==> src/rtl/int_res_reader.sv <==
// Read-side sequencer for the IntRes word store: turns a single/double-width
// request into one or two 9-bit storage reads and returns one 18-bit response.
module int_res_reader #(
    parameter int N_ELEM         = 57116,
    parameter int ADDR_W         = $clog2(N_ELEM),
    parameter int WORD_W         = 9,
    parameter int MEM_RD_LATENCY = 1
) (
    input  logic                clk,
    input  logic                rst,
    input  logic                req_valid,
    output logic                req_ready,
    input  logic [ADDR_W-1:0]   req_addr,
    input  logic                req_double,
    output logic                rsp_valid,
    output logic [2*WORD_W-1:0] rsp_data,
    output logic                rsp_err,
    output logic                mem_rd_en,
    output logic [ADDR_W-1:0]   mem_addr,
    input  logic [WORD_W-1:0]   mem_rd_data
);
    typedef enum logic [2:0] {IDLE, ISSUE_LO, ISSUE_HI, WAIT, RESP} state_t;

    localparam logic [ADDR_W:0] LIM_S = (ADDR_W+1)'(N_ELEM);
    localparam logic [ADDR_W:0] LIM_D = (ADDR_W+1)'(N_ELEM - 1);

    state_t                    r_state;
    logic                      r_req_ready;
    logic                      r_rsp_valid;
    logic [2*WORD_W-1:0]       r_rsp_data;
    logic                      r_rsp_err;
    logic                      r_mem_rd_en;
    logic [ADDR_W-1:0]         r_mem_addr;
    logic [ADDR_W-1:0]         r_addr;
    logic                      r_double;
    logic                      r_err;
    logic [WORD_W-1:0]         r_lo;
    // One slot per latency cycle: which issued read (lo/hi) returns when.
    logic [MEM_RD_LATENCY-1:0] r_vld_pipe;
    logic [MEM_RD_LATENCY-1:0] r_hi_pipe;

    logic w_oor;
    logic w_cap;
    logic w_cap_hi;

    assign w_oor    = req_double ? ({1'b0, req_addr} >= LIM_D)
                                 : ({1'b0, req_addr} >= LIM_S);
    assign w_cap    = r_vld_pipe[MEM_RD_LATENCY-1];
    assign w_cap_hi = r_hi_pipe[MEM_RD_LATENCY-1];

    assign req_ready = r_req_ready;
    assign rsp_valid = r_rsp_valid;
    assign rsp_data  = r_rsp_data;
    assign rsp_err   = r_rsp_err;
    assign mem_rd_en = r_mem_rd_en;
    assign mem_addr  = r_mem_addr;

    always_ff @(posedge clk) begin
        if (rst) begin
            r_state     <= IDLE;
            r_req_ready <= 1'b1;
            r_rsp_valid <= 1'b0;
            r_rsp_data  <= '0;
            r_rsp_err   <= 1'b0;
            r_mem_rd_en <= 1'b0;
            r_mem_addr  <= '0;
            r_addr      <= '0;
            r_double    <= 1'b0;
            r_err       <= 1'b0;
            r_lo        <= '0;
            r_vld_pipe  <= '0;
            r_hi_pipe   <= '0;
        end else begin
            r_rsp_valid <= 1'b0;
            for (int i = MEM_RD_LATENCY-1; i > 0; i--) begin
                r_vld_pipe[i] <= r_vld_pipe[i-1];
                r_hi_pipe[i]  <= r_hi_pipe[i-1];
            end
            r_vld_pipe[0] <= r_mem_rd_en;
            r_hi_pipe[0]  <= (r_state == ISSUE_HI);

            if (w_cap && !w_cap_hi)
                r_lo <= mem_rd_data;

            case (r_state)
                IDLE, RESP: begin
                    if (req_valid) begin
                        r_addr      <= req_addr;
                        r_double    <= req_double;
                        r_req_ready <= 1'b0;
                        r_err       <= w_oor;
                        if (w_oor) begin
                            // Spend one cycle in WAIT so the error pulse lands at T+2.
                            r_state <= WAIT;
                        end else begin
                            r_state     <= ISSUE_LO;
                            r_mem_rd_en <= 1'b1;
                            r_mem_addr  <= req_addr;
                        end
                    end else begin
                        r_state     <= IDLE;
                        r_req_ready <= 1'b1;
                    end
                end
                ISSUE_LO: begin
                    if (r_double) begin
                        r_state     <= ISSUE_HI;
                        r_mem_rd_en <= 1'b1;
                        r_mem_addr  <= r_addr + ADDR_W'(1);
                    end else begin
                        r_state     <= WAIT;
                        r_mem_rd_en <= 1'b0;
                    end
                end
                ISSUE_HI: begin
                    r_state     <= WAIT;
                    r_mem_rd_en <= 1'b0;
                end
                WAIT: begin
                    if (r_err) begin
                        r_state     <= RESP;
                        r_req_ready <= 1'b1;
                        r_rsp_valid <= 1'b1;
                        r_rsp_data  <= '0;
                        r_rsp_err   <= 1'b1;
                    end else if (w_cap && (w_cap_hi || !r_double)) begin
                        r_state     <= RESP;
                        r_req_ready <= 1'b1;
                        r_rsp_valid <= 1'b1;
                        r_rsp_err   <= 1'b0;
                        r_rsp_data  <= r_double ? {mem_rd_data, r_lo}
                                                : {{WORD_W{mem_rd_data[WORD_W-1]}}, mem_rd_data};
                    end
                end
                default: r_state <= IDLE;
            endcase
        end
    end
endmodule

==> config.mk <==
export PLATFORM = ihp-sg13g2
export DESIGN_NAME = int_res_reader
export DESIGN_NICKNAME = d
export VERILOG_FILES = /design/src/rtl/int_res_reader.sv
export SDC_FILE = /design/constraint.sdc
export NUM_CORES = 1
export LEC_CHECK = 0
export BUFFER_PORTS_ARGS = -buffer_cell sg13g2_buf_2
export CORE_MARGIN = 18
export CORE_UTILIZATION = 55
export DETAILED_ROUTE_END_ITERATION = 10
export GPL_TIMING_DRIVEN = 1
export HOLD_SLACK_MARGIN = 0.1
export MAX_ROUTING_LAYER = Metal4
export PLACE_DENSITY = 0.8
export REMOVE_ABC_BUFFERS = 1
export SLEW_MARGIN = 20
export SYNTH_ARGS = -nofsm -noshare
export SYNTH_HDL_FRONTEND = slang
export SYNTH_SLANG_ARGS = --single-unit
==> constraint.sdc <==
create_clock -name clk -period 3.08 [get_ports clk]
set_input_delay 0.462 -clock clk [delete_from_list [all_inputs] [get_ports clk]]
set_output_delay 0.462 -clock clk [all_outputs]
set_load 0.03 [all_outputs]
=== Word level (Yosys, flattened, before mapping) ===
Cells that the tools add are included.

* Muxes and demuxes: 26
* Bitwise logic cells: 1
* $add $sub $neg: 1
* Equality and inequality tests: 8
* Magnitude comparators: 2
* Reduce and logical (&&, ||, !) cells: 17

{| class="wikitable"
|+ Operator list
! cell !! number
|-
| $mux 16 || 3
|-
| $mux 18 || 2
|-
| $ge 16x16->1 const B || 2
|-
| $pmux 16 s2 || 1
|-
| $mux 17 || 1
|-
| $add 16x1->16 const B || 1
|-
| $mux 1 || 12
|-
| $pmux 3 s4 || 1
|-
| $mux 3 || 3
|-
| $eq 3x2->1 const B || 2
|-
| $ne 2x2->1 const B || 3
|-
| $reduce_and 2->1 || 3
|-
| $reduce_bool 2->1 || 3
|-
| $reduce_and 4->1 || 1
|-
| $reduce_or 2->1 || 2
|-
| $eq 3x1->1 const B || 1
|-
| $eq 3x3->1 const B || 1
|-
| $logic_not 3->1 || 1
|-
| $ne 3x3->1 const B || 1
|-
| $pmux 1 s3 || 1
|-
| $reduce_and 3->1 || 1
|-
| $reduce_bool 3->1 || 1
|-
| $logic_and 1x1->1 || 2
|-
| $logic_not 1->1 || 2
|-
| other kinds (4) || 4
|}

* Output and inout port bits: 38
* Input bits: 29
* Register bits: 70
* Word-level logic and storage cells: 68

=== Depth between registers and ports, before layout ===
Gate-level depths: netlist (run 1).

* Word-level depth: 6
* Mapped depth: 8
* Mapped depth without buffers: 6

=== Worst setup path after synthesis (run 1) ===
No wires, ideal clock.

* Kind: in2reg
* Start point: in req_addr[4]
* End point: reg r_mem_addr[13] (netlist: mem_addr[13])
* Library setup time: 0.127 ns
* Stages on the path: 8
* Required time: 2.953 ns
* Arrival: 1.270 ns
* Setup slack: 1.683 ns
* Path buffers: 2
* Cells stage by stage: and4_1 a221oi_1 o21ai_1 a21o_1 buf_4 buf_8 nand3b_1 o21ai_1

* Cells in the longest elaborated chain, start to end: 4

{| class="wikitable"
|+ Ends and longest elaborated chain
! what !! RTL line !! source
|-
| start, declared || 13 || <nowiki>input logic [ADDR_W-1:0] req_addr,</nowiki>
|-
| $ge 16x16->1 (on tied branches) || 47, 46 ||
|-
| $mux 1 * || 46 || <nowiki>assign w_oor = req_double ? ({1'b0, req_addr} >= LIM_D)</nowiki>
|-
| $ne 2x2->1 (no source line) * || - ||
|-
| $reduce_and 4->1 (no source line) * || - ||
|-
| end signal, assigned || 98 || <nowiki>r_mem_addr <= req_addr;</nowiki>
|-
| end signal, assigned || 109 || <nowiki>r_mem_addr <= r_addr + ADDR_W'(1);</nowiki>
|-
| end, declared || 33 || <nowiki>logic [ADDR_W-1:0] r_mem_addr;</nowiki>
|}

Every way passes the cells marked *; elsewhere a longest branch is shown, timed or not.
A chain may end at the register's enable or synchronous reset.

=== Final worst setup path (run 1) ===
* Start point: reg r_state[1]
* End point: reg r_mem_addr[9] (netlist: mem_addr[9])

* Cells in the longest elaborated chain, start to end: 4

{| class="wikitable"
|+ Ends and longest elaborated chain
! what !! RTL line !! source
|-
| start, declared || 27 || <nowiki>state_t r_state;</nowiki>
|-
| start signal, assigned || 60 || <nowiki>r_state <= IDLE;</nowiki>
|-
| start signal, assigned || 94 || <nowiki>r_state <= WAIT;</nowiki>
|-
| start signal, assigned || 96 || <nowiki>r_state <= ISSUE_LO;</nowiki>
|-
| $eq 3x3->1 / $logic_not 3->1 (equally long branches) || 85 || <nowiki>case (r_state)</nowiki>
|-
| $reduce_or 2->1 || 85 ||
|-
| $ne 2x2->1 (no source line) / $reduce_bool 2->1 (equally long branches) || - ||
|-
| $reduce_and 4->1 (no source line) || - ||
|}

Several ways; a longest one is shown, not always the timed one.

==> impl_results.rst, run 1 <==
.. list-table::
   :header-rows: 1

   * - Metric
     - Value
   * - Clock transition at path regs
     - around 30 ps
   * - Setup-violating endpoint count in the final report
     - 0
   * - Number of I/O pins
     - 67
   * - Worst r2r path cells
     - 7
   * - Max Freq
     - roughly 670 MHz
   * - Number of failing hold endpoints at the final stage
     - 0
   * - First-pass GRT wire length
     - approximately 21000 um
   * - Number of max-fanout violations in the final report
     - 1
   * - Area share of the largest cell type after synthesis
     - 0.529
   * - Final routed DRC violation total
     - 0
   * - Data required time of the critical path
     - 3280 ps
   * - Clock root cell
     - buf_4
   * - Post-detailed-routing wire length
     - between 10000 and 15000 um
   * - Slew @ Worst Pin
     - roughly 340 ps
   * - Metal4 routed WL
     - 327 um
   * - Total global routing overflow
     - 0
   * - Run status
     - finished with violations
   * - Power density normalized to cell area
     - between 300 and 400 nW/um^2
   * - Capturing element type of the critical path
     - flip-flop
   * - 1st-iter DRT viols
     - 240
   * - Number of filler cells placed in the layout
     - 601
   * - Layout Nets
     - a little over 600
   * - Insertion delay to the later sink of the worst-skew pair
     - 330 ps
   * - Relative slew margins
     - 0.864
   * - Final setup TNS
     - 0 ps
   * - Number of global-route vias before repair
     - 3383
   * - Area growth syn-to-layout
     - 24.3%
   * - Routed wire length on Metal3
     - 5030 um
   * - Setup skew after layout
     - 4.86 ps
   * - Startpoint type of the worst setup path
     - flip-flop
   * - Core footprint
     - 11400 um^2
   * - # Taps
     - 0
   * - Cell area after synthesis
     - about 6500 um^2
   * - GPL Wtd Cong
     - 0.623
   * - Final clock period utilization by the worst path
     - 0.485
   * - Most instantiated cells after synthesis
     - 100 x nand2_1, 81 x a21oi_1, 70 x dfrbpq_1, 32 x nor2_1, 28 x o21ai_1
   * - Number of placement rows
     - 28
   * - Maximum number of pins on one net before global-route repair
     - 17
   * - Post-synthesis share of cell area spent on xor and xnor gates
     - 0.0336
   * - WL/cell
     - 21.3 um
   * - Total clock buffers created by CTS
     - 17
   * - Width of the die
     - around 140 um
   * - Setup repair after global routing missed its margin
     - no
   * - Number of pins exceeding their max-slew limit in the final report
     - 0
   * - Minimum clock period
     - 1490 ps
   * - Die footprint
     - roughly 21000 um^2
   * - Number of antenna violations at the first check in global routing
     - 0
   * - Number of max-cap violations
     - 0
   * - Count of cells along the worst hold path
     - 2
   * - Leading cell types by total area after synthesis
     - dfrbpq_1 53%, a21oi_1 11%, nand2_1 11%, o21ai_1 3.9%, nor2_1 3.6%
   * - Register bit count reported by yosys
     - 70
   * - Metal2 layer wirelength in the final routing
     - 7280 um
   * - Count of clock tree sinks
     - 70
   * - Failing checks
     - fanout limit
   * - Cells resized by post-CTS repair
     - 0
   * - Simple-Gate Fraction of Synth Area
     - 0.235
   * - Mux share of post-synthesis cell area
     - 0
   * - Startpoint-to-endpoint class of the critical path
     - reg2reg
   * - Initial cell density of the core
     - 0.567
   * - Count of cell types in the netlist
     - 29
   * - Router iterations before antenna repair
     - 4
   * - Chip height
     - 145 um
   * - Highest fanout seen on the critical path
     - 8
   * - Via count normalized by instance count
     - about 5.4
   * - Min-Delay Path Class
     - reg2reg
   * - Most frequently used flop master after synthesis
     - dfrbpq_1
   * - Leading cell type by number of instances after synthesis
     - nand2_1
   * - Number of buffers added on ports
     - 66
   * - Vias after detailed routing
     - 3231
   * - Synthesized-area fraction occupied by ao, oa, aoi and oai cells
     - 0.160
   * - Dpl ws
     - around 1300 ps
   * - Fraction of final layout cells with drive strength greater than 1
     - 0.142
   * - Largest family of logic cells by synthesized area
     - simple AND/OR/NAND/NOR gates
   * - Detailed placement HPWL
     - 10200 um
   * - Buffer levels on the longest clock path
     - 2
   * - Count of yosys warnings during synthesis
     - 1
   * - Worst Setup Slack, final
     - around 1600 ps
   * - DRT antenna net count
     - 0
   * - Post-CTS Setup Inserts
     - 0
   * - Worst IR Drop VDD
     - between 0.007 and 0.008 V
   * - Gate count of the mapped netlist
     - 420
   * - Fraction of the yosys area taken by sequential cells
     - 0.529
   * - Global-route usage over all layers
     - 0.121
   * - Count of inserted antenna diode cells
     - 0
   * - LEAKAGE
     - around 240 nW
   * - H-tree levels
     - 4
   * - CTS tree
     - done
   * - Total of hold buffers inserted after clock tree synthesis
     - 0
   * - Critical path arrival
     - approximately 1700 ps
   * - Cell taking the most area after synthesis
     - dfrbpq_1
   * - Synthesized area per cell
     - approximately 15 um^2
## worst max-delay path: stages (launching register included)
cell	delay, ps
dfrbpq_1	230
nor2_1	240
and3_1	190
o21ai_1	90
a21oi_1	240
buf_1	200
nand2_1	90
a21oi_1	90
## sequential cells by signal (all words and copies together) (netlist names)
register and cells:
r_vld_pipe 1, rsp_err 1, rsp_valid 1, r_hi_pipe 1, req_ready 1, r_double 1, r_addr 16, r_err 1
r_lo 9, rsp_data 18, mem_addr 16, mem_rd_en 1, r_state 3
## power by group
part / internal (mW) / switching (mW)
registers: 1.36 / 0.0446
clock network: 0.401 / 0.252
logic: 0.132 / 0.261
## placed cells by master, fill, tap and decap left out, types with 2 or more instances in the layout
master and count:
tiehi 70, inv_1 18, a22oi_1 2, nand2b_1 9, xnor2_1 12, nand2_1 100, buf_2 66, buf_1 35
and2_1 4, nor2_1 32, nor2b_1 12, nand4_1 4, o21ai_1 28, nor4_1 3, nand3b_1 3, dfrbpq_1 70
a21oi_1 81, buf_8 16, nand3_1 4, nor3_1 13, xor2_1 3
## through the flow
stage	instance area [um^2]	hold WS (ps)	util	power [mW]	std cells
finish	8060	280	0.705	2.45	593
detailed placement	7610	276	0.666	1.80	566
global placement	7610	271	0.666	1.79	566
CTS	8060	285	0.705	2.45	593
floorplan	6760	272	-	1.64	465
global route	8060	285	0.705	2.55	593
## final timing paths
| path | from | slack (ps) | endpoint |
|---|---|---|---|
| setup / recovery | r_state[1]$_SDFFE_PP0P_ | 1590 | mem_addr[9]$_SDFFE_PP0P_ |
| hold / removal | rsp_data[11]$_SDFFE_PP0P_ | 280 | rsp_data[11]$_SDFFE_PP0P_ |
| setup reg to reg | r_state[1]$_SDFFE_PP0P_ | 1590 | mem_addr[9]$_SDFFE_PP0P_ |
| hold reg to reg | rsp_data[11]$_SDFFE_PP0P_ | 280 | rsp_data[11]$_SDFFE_PP0P_ |
## metal layers
metal | vias up | GRT usage | share of wire
Metal1 | 1732 | - | -
Metal2 | 1434 | 0.241 | 0.58
Metal3 | 65 | 0.121 | 0.40
Metal4 | 0 | 0 | 0.026
Metal5 | - | - | 0
## cell families after synthesis
group | Yosys count
xor gates and xnor gates | 15
AOI/OAI and AO/OA | 113
and+or+nand+nor | 189
buffers and inverters | 32
other | 1
DFF | 70
## cell type report
class	count	area, um^2	share of cell area
sequential	70	3430	0.425
multi-input combinational	317	2780	0.345
timing repair buffer	101	853	0.106
tie	70	508	0.0630
clock buffer	17	392	0.0486
clock inverter	10	54.4	0.00675
inverter	8	43.5	0.00540
(Power assumes the default switching activity.)
==> run 2: changes to the inputs <==
- CORE_UTILIZATION: 55 -> 51
- PLACE_DENSITY: 0.8 -> 0.78
- clock period: 3.08 -> 1.3 ns (I/O delays scaled with it)
==> run 2 against run 1 <==
Die area rose by 5.9%. The run still ends with fanout limit unresolved. Combinational power grew to 2.7 times the previous value. Non-clock buffer count increased by 50. Sequential power grew 140%. Register-to-register slack got worse by 1600 ps. Via count rose by 7.3%. Wire length rose by 3.4%. Largest power group unchanged. First-iteration DRC count is 5.4% higher. Final cell count increased by 8.4%. Clock skew barely moved.
==> impl_results.rst, run 2 (synthesis results as in run 1) <==
.. list-table::
   :header-rows: 1

   * - Metric
     - Value
   * - Run status
     - finished with violations
   * - Failing checks
     - fanout limit
   * - GPL Wtd Cong
     - 0.597
   * - Number of pins exceeding their max-slew limit in the final report
     - 0
   * - Number of placement rows
     - 29
   * - Area after detailed placement
     - just under 8000 um^2
   * - Maximum number of pins on one net before global-route repair
     - 17
   * - # Taps
     - 0
   * - Number of global-route vias before repair
     - 3431
   * - Chip height
     - roughly 150 um
   * - Hold_sp
     - req_addr[3]
   * - Reg-to-reg critical path endpoint
     - mem_addr[14]$_SDFFE_PP0P_
   * - Die footprint
     - about 22000 um^2
   * - Number of I/O pins
     - 67
   * - Combinational group share of total power
     - 0.178
   * - Layout Utilization
     - 0.707
   * - Router iterations before antenna repair
     - 4
   * - Number of failing hold endpoints at the final stage
     - 0
   * - DRT antenna net count
     - 0
   * - Number of buffers added on ports
     - 66
   * - Count of inserted antenna diode cells
     - 0
   * - Timing startpoint of the critical path
     - req_addr[15]
   * - Worst IR Drop VDD
     - 0.00945 V
   * - Final routed DRC violation total
     - 0
   * - Insertion delay to the later sink of the worst-skew pair
     - 340 ps
   * - Startpoint-to-endpoint class of the critical path
     - in2reg
   * - Initial cell density of the core
     - 0.527
   * - Most common cell after layout, fill and taps aside
     - nand2_1
   * - Slew @ Worst Pin
     - 242 ps
   * - Final setup TNS
     - 0 ps
   * - 1st-iter DRT viols
     - roughly 250
   * - Post-detailed-routing wire length
     - roughly 13000 um
   * - Final clock period utilization by the worst path
     - 0.994
   * - Clk network pwr share
     - 0.262
   * - Worst r2r path cells
     - 8
   * - Reg2Reg Launch Point
     - r_addr[0]$_SDFFE_PP0P_
   * - Total clock buffers created by CTS
     - 17
   * - Most used cells in the layout excluding fill and tap cells
     - 99 x nand2_1, 80 x a21oi_1, 71 x buf_2, 70 x tiehi, 67 x dfrbpq_1
   * - Worst Setup Slack, final
     - roughly 8 ps
   * - Buffer levels on the longest clock path
     - 2
   * - Max FFs per register
     - 18
   * - Data required time of the critical path
     - about 1500 ps
   * - Capturing element type of the critical path
     - flip-flop
   * - Clock root cell
     - buf_4
   * - Min-Delay Path Class
     - in2reg
   * - Max Freq
     - just under 800 MHz
   * - Layout Nets
     - about 660
   * - Vias after detailed routing
     - ~3500
   * - Fraction of final layout cells with drive strength greater than 1
     - 0.157
   * - Count of clock tree sinks
     - 70
   * - Minimum clock period
     - about 1300 ps
   * - Highest fanout seen on the critical path
     - 8
   * - Worst-case hold slack
     - between 100 and 150 ps
   * - Summed area of non-filler cells in the final layout
     - around 8700 um^2
   * - Setup skew after layout
     - roughly 4.6 ps
   * - Sequential group share of total power
     - 0.560
   * - Core footprint
     - roughly 12000 um^2
   * - Global-route usage over all layers
     - 0.116
   * - Total global routing overflow
     - 0
   * - WL/cell
     - just over 20 um
   * - Number of max-cap violations
     - 0
   * - R2R setup slack
     - about 30 ps
   * - First-pass GRT wire length
     - approximately 21000 um
   * - Width of the die
     - between 100 and 150 um
   * - Startpoint type of the worst setup path
     - input port
   * - Net switching power figure
     - approximately 1.3 mW
   * - Internal Dissipation
     - 4.59 mW
   * - Relative slew margins
     - 0.903
   * - Setup-violating endpoint count in the final report
     - 0
   * - Clock transition at path regs
     - approximately 30 ps
   * - Sw frac
     - 0.226
   * - CTS tree
     - done
   * - Last element of the critical path
     - mem_addr[10]$_SDFFE_PP0P_
   * - Via count normalized by instance count
     - 5.39
   * - Dpl ws
     - -42.5 ps
   * - Setup repair after global routing missed its margin
     - yes
   * - Number of antenna violations at the first check in global routing
     - 0
   * - Number of max-fanout violations in the final report
     - 1
   * - Area growth syn-to-layout
     - 34.3%
   * - Detailed placement HPWL
     - about 10000 um
   * - LEAKAGE
     - 273 nW
   * - Power density normalized to cell area
     - between 600 and 700 nW/um^2
   * - Number of filler cells placed in the layout
     - roughly 610
   * - Critical path arrival
     - around 1500 ps
   * - H-tree levels
     - 4
[run 2: cell count changes in the layout (fill, tap and decap cells not counted), moves of 2 or more]
| cell | delta |
|---|---|
| dfrbpq_1 | -3 |
| dlygate4sd3_1 | +22 |
| nand2b_1 | -2 |
| buf_8 | +2 |
| dfrbpq_2 | +3 |
| nand2b_2 | +2 |
| buf_4 | +2 |
| buf_1 | +19 |
| buf_2 | +5 |
[run 2: layer usage]
| layer | wire (um) | part of all wire | up-vias | GRT usage |
|---|---|---|---|---|
| Metal5 | 0 | 0 | - | - |
| Metal4 | 451 | 0.035 | 0 | 0 |
| Metal3 | 5270 | 0.40 | 79 | 0.118 |
| Metal2 | 7340 | 0.56 | 1550 | 0.229 |
| Metal1 | - | - | 1838 | - |
[run 2: power by group through the flow]
stage	clock [mW]	sequential [mW]	combinational, mW
floorplan	0	3.45	0.446
global placement	0	3.34	0.967
detailed placement	0	3.35	0.989
CTS	1.58	3.32	1.03
global route	1.69	3.34	1.16
finish	1.55	3.32	1.05
[run 2: how the worst min path moves through the flow]
stage	end	slack (ps)	cells after the start
CTS	r_addr[3]$_SDFFE_PP0P_	100	4
global route	r_addr[3]$_SDFFE_PP0P_	100	4
global placement	rsp_data[11]$_SDFFE_PP0P_	270	2
floorplan	mem_addr[10]$_SDFFE_PP0P_	250	1
finish	r_addr[3]$_SDFFE_PP0P_	120	4
detailed placement	rsp_data[14]$_SDFFE_PP0P_	280	2
[run 2: worst max-delay path: stages]
cell           delay (ps)
dlygate4sd3_1         350
buf_2                 100
and2_1                120
o21ai_1                80
a21oi_1               190
a21o_2                220
buf_8                 100
nand2_1                60
a21oi_1                90
[run 2: final cells by class]
type / count / area, um^2 / share of cell area
Clock buffer: 17 / 392 / 0.0450
Inverter: 8 / 43.5 / 0.00500
Sequential cell: 70 / 3430 / 0.395
Multi-Input combinational cell: 317 / 2800 / 0.322
Timing Repair Buffer: 151 / 1470 / 0.169
Clock inverter: 10 / 54.4 / 0.00625
Tie cell: 70 / 508 / 0.0584
[run 2: timing repair]
item / CTS / global route
pin swaps: 1 / 9
gates resized for setup: 0 / 10
setup buffers: 0 / 4
hold buffers: 22 / 0
hold endpoints to repair: 31 / 0
endpoints found under the setup margin: 1 / 24
[run 2: stage by stage]
| stage | cells | total power [mW] |
|---|---|---|
| after detailed placement | 590 | 4.33 |
| after global routing | 643 | 6.19 |
| after global placement | 590 | 4.31 |
| final | 643 | 5.92 |
| after CTS | 639 | 5.93 |
| after floorplan | 465 | 3.89 |
==> run 3: changes to the inputs <==
- CORE_MARGIN: 18 -> default
- REMOVE_ABC_BUFFERS: 1 -> default
==> run 3 against run 2 <==
The flow still finishes with violations (fanout limit). Via count down 1.8%. Global-route usage up 0.36 points. Sequential cell count unchanged. Wire length up 1.4%. Critical endpoint is now mem_addr[15]$_SDFFE_PP0P_. Power about the same. Register-to-register slack better by 40 ps. Largest cell class unchanged. Final cell count down 0.16%. Critical path type unchanged.
==> impl_results.rst, run 3 (synthesis results as in run 1) <==
.. list-table::
   :header-rows: 1

   * - Metric
     - Value
   * - Run status
     - finished with violations
   * - Failing checks
     - fanout limit
   * - Buffer levels on the longest clock path
     - 2
   * - Number of failing hold endpoints at the final stage
     - 0
   * - Summed area of non-filler cells in the final layout
     - 8760 um^2
   * - Relative slew margins
     - 0.906
   * - Most common cell after layout, fill and taps aside
     - nand2_1
   * - DRT antenna net count
     - 0
   * - Chip height
     - roughly 150 um
   * - GPL Wtd Cong
     - 0.663
   * - Number of filler cells placed in the layout
     - 590
   * - First-pass GRT wire length
     - roughly 21000 um
   * - Routed wire length on Metal3
     - ~5400 um
   * - Setup repair after global routing missed its margin
     - no
   * - Count of inserted antenna diode cells
     - 0
   * - Detailed placement HPWL
     - ~10000 um
   * - Number of pins exceeding their max-slew limit in the final report
     - 0
   * - Dpl ws
     - -32.7 ps
   * - Width of the die
     - approximately 150 um
   * - LEAKAGE
     - between 200 and 300 nW
   * - Final setup TNS
     - 0 ps
   * - Slew @ Worst Pin
     - around 230 ps
   * - Power density normalized to cell area
     - roughly 680 nW/um^2
   * - Number of antenna violations at the first check in global routing
     - 0
   * - Post-detailed-routing wire length
     - approximately 13000 um
   * - Area after detailed placement
     - between 7000 and 8000 um^2
   * - Final clock period utilization by the worst path
     - 0.951
   * - Internal Dissipation
     - 4.58 mW
   * - R2R setup slack
     - 70 ps
   * - H-tree levels
     - 4
   * - Global-route usage over all layers
     - 0.120
   * - Worst IR Drop VDD
     - around 0.009 V
   * - Number of buffers added on ports
     - between 60 and 70
   * - Vias after detailed routing
     - ~3400
   * - Count of clock tree sinks
     - 70
   * - Number of max-fanout violations in the final report
     - 1
   * - Highest fanout seen on the critical path
     - 6
   * - CTS tree
     - done
   * - Core footprint
     - around 12000 um^2
   * - WL/cell
     - 20.6 um
   * - Metal4 routed WL
     - just under 800 um
   * - 1st-iter DRT viols
     - between 200 and 250
   * - Number of global-route vias before repair
     - approximately 3400
   * - Number of placement rows
     - 29
   * - Worst Setup Slack, final
     - approximately 64 ps
   * - Count of cells along the worst hold path
     - 5
   * - Sw frac
     - 0.226
   * - Maximum number of pins on one net before global-route repair
     - 17
   * - Total clock buffers created by CTS
     - 17
   * - Startpoint type of the worst setup path
     - input port
   * - Min-Delay Path Class
     - in2reg
   * - Max Freq
     - between 800 and 900 MHz
   * - Max FFs per register
     - 18
   * - Worst r2r path cells
     - 8
   * - Metal2 layer wirelength in the final routing
     - 7100 um
   * - Minimum clock period
     - about 1200 ps
   * - Number of max-cap violations
     - 0
   * - Total global routing overflow
     - 0
   * - Worst-case hold slack
     - 166 ps
   * - Die footprint
     - about 22000 um^2
   * - Storage cell area
     - approximately 3400 um^2
   * - Data required time of the critical path
     - about 1500 ps
   * - Min-Delay Endpoint
     - mem_addr[11]$_SDFFE_PP0P_
   * - Layout Utilization
     - 0.712
   * - Reg-to-reg critical path endpoint
     - mem_addr[5]$_SDFFE_PP0P_
   * - Critical path arrival
     - roughly 1400 ps
   * - Clock root cell
     - buf_4
   * - Clock transition at path regs
     - ~30 ps
   * - Reg2Reg Launch Point
     - r_state[1]$_SDFFE_PP0P_
   * - Area growth syn-to-layout
     - 35.2%
   * - # Taps
     - 0
   * - Net switching power figure
     - about 1.3 mW
   * - Clk network pwr share
     - 0.261
   * - Number of I/O pins
     - 67
   * - Router iterations before antenna repair
     - 5
   * - Sequential group share of total power
     - 0.560
   * - Final routed DRC violation total
     - 0
   * - Layout Nets
     - about 660
   * - Combinational group share of total power
     - 0.180
   * - Fraction of final layout cells with drive strength greater than 1
     - 0.160
   * - Hold_sp
     - req_addr[11]
   * - Combined area of the multi-input logic cells
     - around 2800 um^2
   * - Most used cells in the layout excluding fill and tap cells
     - 100 x nand2_1, 80 x a21oi_1, 76 x buf_2, 70 x dfrbpq_1, 70 x tiehi
   * - Startpoint-to-endpoint class of the critical path
     - in2reg
   * - Via count normalized by instance count
     - approximately 5.3
   * - Capturing element type of the critical path
     - flip-flop
   * - Setup-violating endpoint count in the final report
     - 0
   * - Insertion delay to the later sink of the worst-skew pair
     - approximately 330 ps
   * - Setup skew after layout
     - ~3.6 ps
   * - Initial cell density of the core
     - 0.527
## run 3: critical path, cell delays in order
cell and delay, ps:
dlygate4sd3_1 350, buf_2 80, nand4_1 160, o21ai_1 180, a21o_1 200, buf_4 140, nand3b_1 90, o21ai_1 40
## run 3: worst max path at each step
stage / slack, ps / endpoint / start / depth (start not counted)
2_1_floorplan: 140 / mem_addr[15]$_SDFFE_PP0P_ / r_addr[0]$_SDFFE_PP0P_ / 7
3_3_place_gp: 20 / mem_addr[10]$_SDFFE_PP0P_ / req_addr[4] / 8
3_5_place_dp: -30 / mem_addr[1]$_SDFFE_PP0P_ / req_addr[4] / 8
4_1_cts: 10 / mem_addr[5]$_SDFFE_PP0P_ / req_addr[1] / 8
5_1_grt: 2 / mem_addr[14]$_SDFFE_PP0P_ / req_addr[8] / 8
6_report: 60 / mem_addr[15]$_SDFFE_PP0P_ / req_addr[8] / 8
## run 3: layout make-up
| class | instances | area share |
|---|---|---|
| clock buffer | 17 | 0.0447 |
| clock inverter | 10 | 0.00621 |
| inverter | 8 | 0.00497 |
| multi-input combinational | 317 | 0.321 |
| sequential | 70 | 0.391 |
| tie | 70 | 0.0580 |
| timing repair buffer | 150 | 0.173 |
## run 3: per-layer routing
metal | GRT usage | part of all wire | up-vias
Metal5 | - | 0 | -
Metal4 | 0.00402 | 0.058 | 0
Metal3 | 0.121 | 0.41 | 105
Metal2 | 0.233 | 0.54 | 1470
Metal1 | - | - | 1828
## run 3: stage by stage
step	total power [mW]	instances
5_1_grt	6.18	642
6_report	5.92	642
4_1_cts	5.91	640
3_5_place_dp	4.31	586
3_3_place_gp	4.28	586
2_1_floorplan	3.97	489
## run 3: timing repair
action | CTS | global route
setup buffers | 0 | 2
endpoints found under the hold margin | 33 | 0
gates resized for setup | 0 | 11
hold buffers | 27 | 0
endpoints found under the setup margin | 0 | 24
## run 3: power groups by stage
stage,sequential (mW),clock (mW),combinational [mW]
floorplan,3.44,0,0.534
global placement,3.34,0,0.947
detailed placement,3.34,0,0.968
CTS,3.31,1.58,1.02
global route,3.33,1.67,1.17
finish,3.31,1.54,1.06
